<file path="src/rtl/updown_counter_pkg.sv">
// Shared constants for the parametrised up/down counter: direction and
// boundary-mode encodings plus the default operand widths.
package updown_counter_pkg;

   localparam int DEF_WIDTH  = 8;
   localparam int DEF_STEP_W = 4;

   localparam logic DIR_UP    = 1'b1;
   localparam logic DIR_DOWN  = 1'b0;

   localparam logic MODE_WRAP = 1'b0;
   localparam logic MODE_SAT  = 1'b1;

endpackage

</file>
<file path="src/rtl/updown_counter_step.sv">
// Combinational next-value and boundary detection for the up/down counter.
// All arithmetic is done one bit wider than the count so nothing wraps silently.
module updown_counter_step
   import updown_counter_pkg::*;
#(
   parameter int WIDTH  = DEF_WIDTH,
   parameter int STEP_W = DEF_STEP_W
) (
   input  logic [WIDTH-1:0]  count,
   input  logic              mode,
   input  logic [STEP_W-1:0] step,
   input  logic [WIDTH-1:0]  limit,
   input  logic              sat,
   output logic [WIDTH-1:0]  next_count,
   output logic              hit_up,
   output logic              hit_dn,
   output logic              bad_step
);

   logic [WIDTH:0] c_x;
   logic [WIDTH:0] s_x;
   logic [WIDTH:0] l_x;
   logic [WIDTH:0] lp1_x;
   logic [WIDTH:0] sum_x;
   logic [WIDTH:0] res_x;

   assign c_x   = {1'b0, count};
   assign s_x   = {{(WIDTH+1-STEP_W){1'b0}}, step};
   assign l_x   = {1'b0, limit};
   assign lp1_x = l_x + 1'b1;
   assign sum_x = c_x + s_x;

   always_comb begin
      res_x    = c_x;
      hit_up   = 1'b0;
      hit_dn   = 1'b0;
      bad_step = 1'b0;
      if (step == '0) begin
         res_x = c_x;
      end else if (c_x > l_x) begin
         // limit was lowered under a running count: pull back silently
         res_x = l_x;
      end else if (sat == MODE_WRAP && s_x > lp1_x) begin
         bad_step = 1'b1;
      end else if (mode == DIR_UP) begin
         if (sum_x > l_x) begin
            hit_up = 1'b1;
            res_x  = (sat == MODE_SAT) ? l_x : (sum_x - lp1_x);
         end else begin
            res_x = sum_x;
         end
      end else begin
         if (c_x < s_x) begin
            hit_dn = 1'b1;
            res_x  = (sat == MODE_SAT) ? '0 : (c_x + lp1_x - s_x);
         end else begin
            res_x = c_x - s_x;
         end
      end
   end

   assign next_count = res_x[WIDTH-1:0];

endmodule

</file>
<file path="src/rtl/updown_counter_param.sv">
// Parametrised up/down counter with load, clear, saturate/wrap and sticky flags.
// All outputs are registered; one clock from sampled inputs.
module updown_counter_param
   import updown_counter_pkg::*;
#(
   parameter int WIDTH  = DEF_WIDTH,
   parameter int STEP_W = DEF_STEP_W
) (
   input  logic              clk,
   input  logic              rst_n,
   input  logic              en,
   input  logic              mode,
   input  logic              clr,
   input  logic              ld,
   input  logic [WIDTH-1:0]  d_in,
   input  logic [STEP_W-1:0] step,
   input  logic [WIDTH-1:0]  limit,
   input  logic              sat,
   output logic [WIDTH-1:0]  count,
   output logic              tc,
   output logic              ovf,
   output logic              unf,
   output logic              err
);

   logic [WIDTH-1:0] next_count;
   logic             hit_up;
   logic             hit_dn;
   logic             bad_step;

   updown_counter_step #(
      .WIDTH  (WIDTH),
      .STEP_W (STEP_W)
   ) u_step (
      .count      (count),
      .mode       (mode),
      .step       (step),
      .limit      (limit),
      .sat        (sat),
      .next_count (next_count),
      .hit_up     (hit_up),
      .hit_dn     (hit_dn),
      .bad_step   (bad_step)
   );

   always_ff @(posedge clk or negedge rst_n) begin
      if (!rst_n) begin
         count <= '0;
         tc    <= 1'b0;
         ovf   <= 1'b0;
         unf   <= 1'b0;
         err   <= 1'b0;
      end else if (ld) begin
         count <= (d_in > limit) ? limit : d_in;
         tc    <= 1'b0;
         ovf   <= 1'b0;
         unf   <= 1'b0;
         err   <= 1'b0;
      end else if (clr) begin
         count <= '0;
         tc    <= 1'b0;
         ovf   <= 1'b0;
         unf   <= 1'b0;
         err   <= 1'b0;
      end else if (en) begin
         count <= next_count;
         tc    <= hit_up | hit_dn;
         ovf   <= ovf | hit_up;
         unf   <= unf | hit_dn;
         err   <= err | bad_step;
      end else begin
         tc    <= 1'b0;
      end
   end

endmodule

</file>
<file path="config.mk">
export PLATFORM = asap7
export DESIGN_NAME = updown_counter_param
export DESIGN_NICKNAME = d
export VERILOG_FILES = /design/src/rtl/updown_counter_pkg.sv /design/src/rtl/updown_counter_step.sv /design/src/rtl/updown_counter_param.sv
export SDC_FILE = /design/constraint.sdc
export NUM_CORES = 1
export LEC_CHECK = 0
export BUFFER_PORTS_ARGS = -buffer_cell BUFx2_ASAP7_75t_R
export CORE_MARGIN = 1.5
export CORE_UTILIZATION = 55
export CORNER = TC
export DETAILED_ROUTE_END_ITERATION = 10
export GPL_TIMING_DRIVEN = 1
export PLACE_DENSITY = 0.85
export SETUP_SLACK_MARGIN = 20.0
export SKIP_CTS_REPAIR_TIMING = 1
export SYNTH_ARGS = -nofsm -noshare
export SYNTH_HDL_FRONTEND = slang
export SYNTH_SLANG_ARGS = --single-unit
</file>
<file path="constraint.sdc">
# times in ps, capacitances in fF
create_clock -name clk -period 570 [get_ports clk]
set_input_delay 28.5 -clock clk [delete_from_list [all_inputs] [get_ports clk]]
set_output_delay 28.5 -clock clk [all_outputs]
set_load 2 [all_outputs]
</file>
==> metrics.txt, run 1 <==
post-place instance area between 50 and 60 µm²; library cells used by synthesis 50; Starting DRT DRC Count about 120; fraction of synthesis flops using an asynchronous set or reset pin 100.0%; Worst EP required 597 ps; number of max-cap violations 0; CORE AREA roughly 82 µm²; actual slew at the worst max-slew pin 119.9 ps; worst skew pair latency 43 ps; remaining max-slew budget at the tightest pin 62.52%; Clock Root Buffer BUFx2_ASAP7_75t_R; DRC violation count after routing 0; clock tree buffer depth 2; total congestion overflow 0; H-tree depth 1; area share of the leading cell type in the synthesized netlist 9.639%; dominant cell type by count on the critical path FAx1_ASAP7_75t_R; Seq/Total Area, Yosys between 9 and 10%; number of warnings reported in the yosys synthesis log 1; TritonCTS clock tree built; final weighted congestion of routability-driven global placement 0.6063; cell leakage power 0.03716 µW; delay contributed by the slowest stage of the critical path roughly 71 ps; WS Path Type flop to flop; primary flip-flop cell chosen by synthesis mapping DFFASRHQNx1_ASAP7_75t_R; Vert. Die Dim approximately 12 µm; worst path bufs/invs 3; Yosys reg bits 12; first-pass iteration count of the detailed router 4; hold violation count in the final report 0; master of the slowest instance on the critical path FAx1_ASAP7_75t_R; hold slack final 13.86 ps; Max rail drop VDD between 1500 and 2000 µV; Detail Placement HPWL 902 µm; Num CTS Buffers 3; maximum number of pins on one net before global-route repair 19; Horiz. Die Dim 12.26 µm; largest clock skew in the final design 2.917 ps; Slew Limit Fails 0; number of global-route vias before repair 3600; CP arrival ~560 ps; highest achievable clock rate 1862 MHz; cell breakdown of the critical path INVx2 -> FAx1 -> INVx1 -> FAx1 -> FAx1 -> INVx1 -> MAJx2 -> AO32x1 -> AO21x1 -> MAJx2 -> OA211x2 -> XNOR2x2 -> AO221x1 -> OA31x2; Final nets 493; wire length reported by the detailed router 1106 µm; number of sinks on the clock net 12; run status finished clean; share of cells above drive strength 1 approximately 48%; layout-stage area growth over the synthesis result 9.732%; via count 3871; Worst Hold Class input port to async pin; setup violation total in the final timing report 0; setup repair after global routing missed its margin yes; Reg2Reg Setup Slack 33 ps; clock-pin slew on the worst setup and hold paths around 26 ps; die area approximately 150 µm²; Cell Area, Synth 47.20 µm²; number of instances in the synthesized netlist between 400 and 500; time the final worst path needs with I/O delays and setup ~540 ps; initial cell density of the core between 50% and 60%; antenna cell count 0; period utilisation layout between 90% and 100%; Port Buffers 38; wire length per cell about 2.1 µm; largest delay contributor family on the critical path adder cells; number of standard-cell rows in the floorplan 33; count of antenna-violating nets left after detailed routing 0; Worst R2R Path Depth 14; M2 Routed Length 376 µm; Crit Path Max Fanout 5; Final Util 62.95%; smallest setup slack after layout 32.86 ps; category of the worst setup path capture point flop; M4 Routed Length 139 µm; global-route wire length before repair 1741 µm; detailed-route vias per instance ~7.5; most area-hungry cell type in the Yosys netlist DFFASRHQNx1_ASAP7_75t_R; sort of element at the start of the critical path flop; FF-to-FF End count[7]; top-level port count 39; start of the worst register-to-register path count[1]; Routed M3 length 569 µm; area of all placed cells without fillers about 52 µm²; All-Layer GR Usage between 8 and 9%; worst slack at placement ~2.8 ps; ranking of synthesized cells by area DFFASRHQNx1_ASAP7_75t_R (9.6%), XNOR2x2_ASAP7_75t_R (9.5%), FAx1_ASAP7_75t_R (6.5%); Avg Cell Area, Syn 0.1177 µm²; Pwr per Cell Area just under 7000 mW/mm²
synth_stat cells (5+ instances only):
library cell	n
AND2x2_ASAP7_75t_R	21
AND3x1_ASAP7_75t_R	16
AND4x1_ASAP7_75t_R	5
AO21x1_ASAP7_75t_R	31
AO221x1_ASAP7_75t_R	9
AO32x1_ASAP7_75t_R	6
AOI21x1_ASAP7_75t_R	5
BUFx2_ASAP7_75t_R	9
BUFx6f_ASAP7_75t_R	8
DFFASRHQNx1_ASAP7_75t_R	12
FAx1_ASAP7_75t_R	15
INVx1_ASAP7_75t_R	47
MAJx2_ASAP7_75t_R	18
NAND2x1_ASAP7_75t_R	22
NOR2x1_ASAP7_75t_R	6
OA211x2_ASAP7_75t_R	16
OA21x2_ASAP7_75t_R	20
OAI21x1_ASAP7_75t_R	19
OR2x2_ASAP7_75t_R	8
OR3x1_ASAP7_75t_R	14
XNOR2x2_ASAP7_75t_R	28
XOR2x2_ASAP7_75t_R	15
flip-flops by register name (all words and copies together) (netlist names):
register and flops:
count 8, err 1, ovf 1, unf 1, tc 1
layout by cell type, fill, tap and decap left out, types with 8 or more instances in the layout:
| master | instances |
|---|---|
| OA211x2_ASAP7_75t_R | 16 |
| OR2x2_ASAP7_75t_R | 8 |
| MAJx2_ASAP7_75t_R | 18 |
| OAI21x1_ASAP7_75t_R | 19 |
| NAND2x1_ASAP7_75t_R | 22 |
| XOR2x2_ASAP7_75t_R | 15 |
| BUFx3_ASAP7_75t_R | 19 |
| AND3x1_ASAP7_75t_R | 16 |
| OA21x2_ASAP7_75t_R | 20 |
| OR3x1_ASAP7_75t_R | 14 |
| TIEHIx1_ASAP7_75t_R | 12 |
| FAx1_ASAP7_75t_R | 15 |
| BUFx2_ASAP7_75t_R | 43 |
| AND2x2_ASAP7_75t_R | 20 |
| AO221x1_ASAP7_75t_R | 9 |
| DFFASRHQNx1_ASAP7_75t_R | 12 |
| INVx1_ASAP7_75t_R | 45 |
| AO21x1_ASAP7_75t_R | 31 |
| XNOR2x2_ASAP7_75t_R | 28 |
kinds of logic after synthesis:
| logic type | Yosys count | share of synthesized area, % |
|---|---|---|
| compound gates | 127 | 31.39 |
| buf+inv | 81 | 12.08 |
| other cells | 1 | 0.09268 |
| simple gates | 102 | 19.96 |
| fa+ha+maj | 33 | 11.49 |
| flops | 12 | 9.639 |
| xor+xnor | 45 | 15.35 |
through the flow:
step | power, µW | cells | TNS, ps
after floorplan | 294.2 | 412 | -21.26
after global placement | 318.6 | 500 | 0
after detailed placement | 321.4 | 500 | 0
after CTS | 342.1 | 504 | 0
after global routing | 371.6 | 516 | 0
final | 359.1 | 516 | 0
final cells by class:
type	count	area [µm²]
Fill cell	461	30.49
Inverter	55	2.712
Clock buffer	4	0.3937
Sequential cell	12	4.549
Tap cell	66	1.925
Tie cell	12	0.5249
Multi-Input combinational cell	307	36.96
Timing Repair Buffer	60	4.724
worst max-delay path by stage:
stage,startpoint,depth (start not counted),endpoint
2_1_floorplan,count[0],15,count[2]
3_3_place_gp,count[1],12,count[3]
3_5_place_dp,limit[0],15,count[7]
4_1_cts,count[1],12,count[3]
5_1_grt,count[0],15,count[6]
6_report,count[1],14,count[7]
power breakdown:
group	switching [µW]	leakage [µW]	internal [µW]
sequential	9.68	0.00191	23.8
combinational	148	0.0348	157
clock	9.47	0.000443	11.2
worst min-delay path, cell delays in order:
cell,delay (ps)
BUFx2_ASAP7_75t_R,13
BUFx2_ASAP7_75t_R,15
BUFx2_ASAP7_75t_R,34
metal layers:
metal	track usage, %	share of wire (%)	up-vias
M3	19.06	51	309
M4	2.420	13	24
M7	0	0	-
M6	0	0	0
M5	0.8762	1.9	0
M1	-	-	1445
M2	19.47	34	2093
Note: power is estimated with default switching activity, not from simulation.
==> inputs of run 2 (changes only) <==
--- a/config.mk
+++ b/config.mk
@@ -5,6 +5,7 @@
 export SDC_FILE = /design/constraint.sdc
 export NUM_CORES = 1
 export LEC_CHECK = 0
+export ABC_AREA = 1
 export BUFFER_PORTS_ARGS = -buffer_cell BUFx2_ASAP7_75t_R
 export CORE_MARGIN = 1.5
 export CORE_UTILIZATION = 55
==> run 2 against run 1 <==
Critical endpoint is now count[4]; first-iteration DRC count down 39%; fmax up 2.0%; global-route usage down 0.28 points; total power down 12%; core utilization down 0.31 points; register-to-register slack better by 11 ps; via count up 5.2%.
==> metrics.txt, run 2 <==
run status finished clean; Cell Area, Synth 50.13 µm² (+6.2%); worst skew pair latency 43 ps (about the same); Routed M3 length 586 µm (+3.0%); Crit Path Max Fanout 6 (+1); wire length reported by the detailed router 1104 µm (-0.18%); Avg Cell Area, Syn 0.1064 µm² (-9.6%); Pwr per Cell Area 5802 mW/mm² (-16%); Slew Limit Fails 0 (unchanged); fraction of synthesis flops using an asynchronous set or reset pin 100.0% (unchanged); Num CTS Buffers 3 (unchanged); top-level port count 39 (unchanged); dominant cell type by count on the critical path FAx1_ASAP7_75t_R; H-tree depth 1 (unchanged); Worst R2R Path Depth 11 (-3); M2 Routed Length 375 µm (-0.27%); Yosys reg bits 12 (unchanged); time the final worst path needs with I/O delays and setup 526.4 ps (-10.76 ps); Final nets 556 (+13%); clock-pin slew on the worst setup and hold paths 25 ps (about the same); CORE AREA 87.25 µm² (+6.0%); number of sinks on the clock net 12 (unchanged); setup violation total in the final timing report 0 (unchanged); detailed-route vias per instance 7.007 (-6.6%); total congestion overflow 0 (unchanged); count of antenna-violating nets left after detailed routing 0 (unchanged); Worst Hold Class input port to async pin; maximum number of pins on one net before global-route repair 17 (-2); largest delay contributor family on the critical path adder cells; category of the worst setup path capture point flop; ranking of synthesized cells by area AOI21x1_ASAP7_75t_R (11%), OAI21x1_ASAP7_75t_R (10%), NOR2x1_ASAP7_75t_R (9.2%); number of warnings reported in the yosys synthesis log 1 (unchanged); most frequent standard cell in the layout excluding fill and tap cells INVx1_ASAP7_75t_R; routing usage on M2 18.56% (-0.91 points); M4 Routed Length 118 µm (-15%); Max rail drop VDD 1709 µV (-7.3%); Clock Root Buffer BUFx2_ASAP7_75t_R; setup repair after global routing missed its margin no; Reg2Reg Setup Slack 44 ps (+11 ps); master of the slowest instance on the critical path FAx1_ASAP7_75t_R; commonest non-fill, non-tap cells in the layout INVx1_ASAP7_75t_R (70), NOR2x1_ASAP7_75t_R (53), NAND2x1_ASAP7_75t_R (52); global routing usage on M3 18.96% (-0.098 points); Detail Placement HPWL 949.6 µm (+5.3%); crit path from count[2]; Placed Instances 572 (+14%); WS Path Type flop to flop; number of max-cap violations 0 (unchanged); Horiz. Die Dim 12.55 µm (+2.3%); highest achievable clock rate 1900 MHz (+2.0%); number of global-route vias before repair 3913 (+8.7%); antenna cell count 0 (unchanged); Port Buffers 38 (unchanged); GR peak layer M3; Vert. Die Dim 12.55 µm (+2.3%); primary flip-flop cell chosen by synthesis mapping DFFASRHQNx1_ASAP7_75t_R; most area-hungry cell type in the Yosys netlist AOI21x1_ASAP7_75t_R; die area 157.4 µm² (+4.7%); first-pass iteration count of the detailed router 3 (-1); FF-to-FF End count[4]; CP arrival 552 ps (-12 ps); fin cells 581 (+13%); cell leakage power 0.03583 µW (-3.6%); Seq/Total Area, Yosys 9.075% (-0.56 points); hold violation count in the final report 0 (unchanged); sort of element at the start of the critical path flop; cell breakdown of the critical path INVx2 -> FAx1 -> FAx1 -> FAx1 -> INVx1 -> FAx1 -> INVx1 -> AO21x1 -> AO21x1 -> OAI21x1 -> AOI21x1; delay contributed by the slowest stage of the critical path 117 ps (+46 ps); path length in cells of the critical path 11 (-3); global routing usage on M4 1.604% (-0.82 points); TritonCTS clock tree built; period utilisation layout 92.35% (-1.9 points); final weighted congestion of routability-driven global placement 0.6080 (+0.28%); All-Layer GR Usage 8.470% (-0.28 points); global-route wire length before repair 1831 µm (+5.2%); number of instances in the synthesized netlist 471 (+17%); most instantiated cells after synthesis INVx1_ASAP7_75t_R (70), NOR2x1_ASAP7_75t_R (53), NAND2x1_ASAP7_75t_R (52), AOI21x1_ASAP7_75t_R (49), OAI21x1_ASAP7_75t_R (45); remaining max-slew budget at the tightest pin 56.39% (-6.1 points); register containing the most flip-flops in the final layout count; cell with the most instances after synthesis INVx1_ASAP7_75t_R; actual slew at the worst max-slew pin 139.5 ps (+19.60 ps); layout-stage area growth over the synthesis result 9.017%; area share of the leading cell type in the synthesized netlist 11.40% (+1.8 points); wire length per cell 1.900 µm (-11%); Largest register FFs 8 (unchanged); worst path bufs/invs 3 (unchanged); via count 4071 (+5.2%); Worst EP required 596 ps (-2 ps); largest clock skew in the final design 2.747 ps (-0.1700 ps); library cells used by synthesis 38 (-24%); start of the worst register-to-register path count[2]; DRC violation count after routing 0 (unchanged); clock tree buffer depth 2 (unchanged); number of standard-cell rows in the floorplan 34 (+3.0%); final sum of negative setup slack 0 ps (unchanged); CP endpoint count[4]; Starting DRT DRC Count 71 (-39%); share of cells above drive strength 1 25.15% (-23 points); initial cell density of the core 57.45% (+0.090 points); number of fill cells 507 (+10%)
run 2: cell count changes after synthesis, moves of 7 or more:
cell,delta
NAND2x1_ASAP7_75t_R,+30
OA211x2_ASAP7_75t_R,-13
MAJx2_ASAP7_75t_R,-15
AO221x1_ASAP7_75t_R,-8
OR2x2_ASAP7_75t_R,-7
OAI21x1_ASAP7_75t_R,+26
INVx1_ASAP7_75t_R,+23
NAND3x1_ASAP7_75t_R,+12
OR3x1_ASAP7_75t_R,-11
AOI21x1_ASAP7_75t_R,+44
NOR2x1_ASAP7_75t_R,+47
XNOR2x2_ASAP7_75t_R,-23
run 2: worst min path at each step:
stage / slack [ps] / cells past startpoint / start / end
after global routing: 9 / 3 / rst_n / err
after global placement: 35 / 1 / rst_n / count[7]
after CTS: -17 / 1 / rst_n / count[7]
after floorplan: 7 / 0 / rst_n / count[0]
after detailed placement: 35 / 1 / rst_n / count[7]
final: 9 / 3 / rst_n / err
run 2: routing by layer:
layer	share of wire (%)	vias up
M7	0	-
M6	0	0
M5	2.3	0
M4	11	25
M3	53	272
M2	34	2192
M1	-	1582
run 2: cell type report:
class | count | area [µm²] | share of cell area [%]
clock buffers | 4 | 0.3937 | 0.7204
inverters | 77 | 3.514 | 6.430
multi-input cells | 359 | 39.99 | 73.19
flip-flops and latches | 12 | 4.549 | 8.324
well taps | 68 | 1.983 | 3.629
tie cells | 12 | 0.5249 | 0.9605
repair buffers | 49 | 3.689 | 6.750
run 2: cells by family (layout without fill, tap and decap cells):
| kind of cell | after synthesis | after routing | share of synthesized area, % |
|---|---|---|---|
| flops | 12 | 12 | 9.075 |
| compound gates | 162 | 162 | 35.98 |
| other cells | 1 | 12 | 0.08726 |
| fa+ha+maj | 19 | 19 | 7.184 |
| xor+xnor | 18 | 18 | 5.759 |
| simple gates | 160 | 160 | 30.86 |
| buf+inv | 99 | 130 | 11.05 |
run 2: stage by stage:
stage | hold WS [ps] | worst slack (ps) | instance area (µm²) | utilization, % | power (µW)
finish | 8.949 | 43.63 | 54.65 | 62.63 | 317.1
global route | 8.502 | 23.32 | 54.65 | 62.63 | 330.3
CTS | -16.80 | 20.32 | 54.25 | 62.18 | 313.0
detailed placement | 34.78 | 20.80 | 53.86 | 61.73 | 292.5
global placement | 35.06 | 32.75 | 53.86 | 61.73 | 288.4
floorplan | 7.337 | 25.21 | 50.61 | - | 263.6
run 2: worst register-to-register path: cells and delay by family, from the launching register on:
kind	cells	stage delay [ps]
buffers and inverters	3	77
DFF	1	100
adders and majority gates	4	268
AOI/OAI and AO/OA	4	65
run 2: power breakdown:
part | switching (µW) | internal [µW] | total [µW]
combinational | 155 | 108 | 263
clock | 9.16 | 11.2 | 20.4
sequential | 10.9 | 22.8 | 33.7
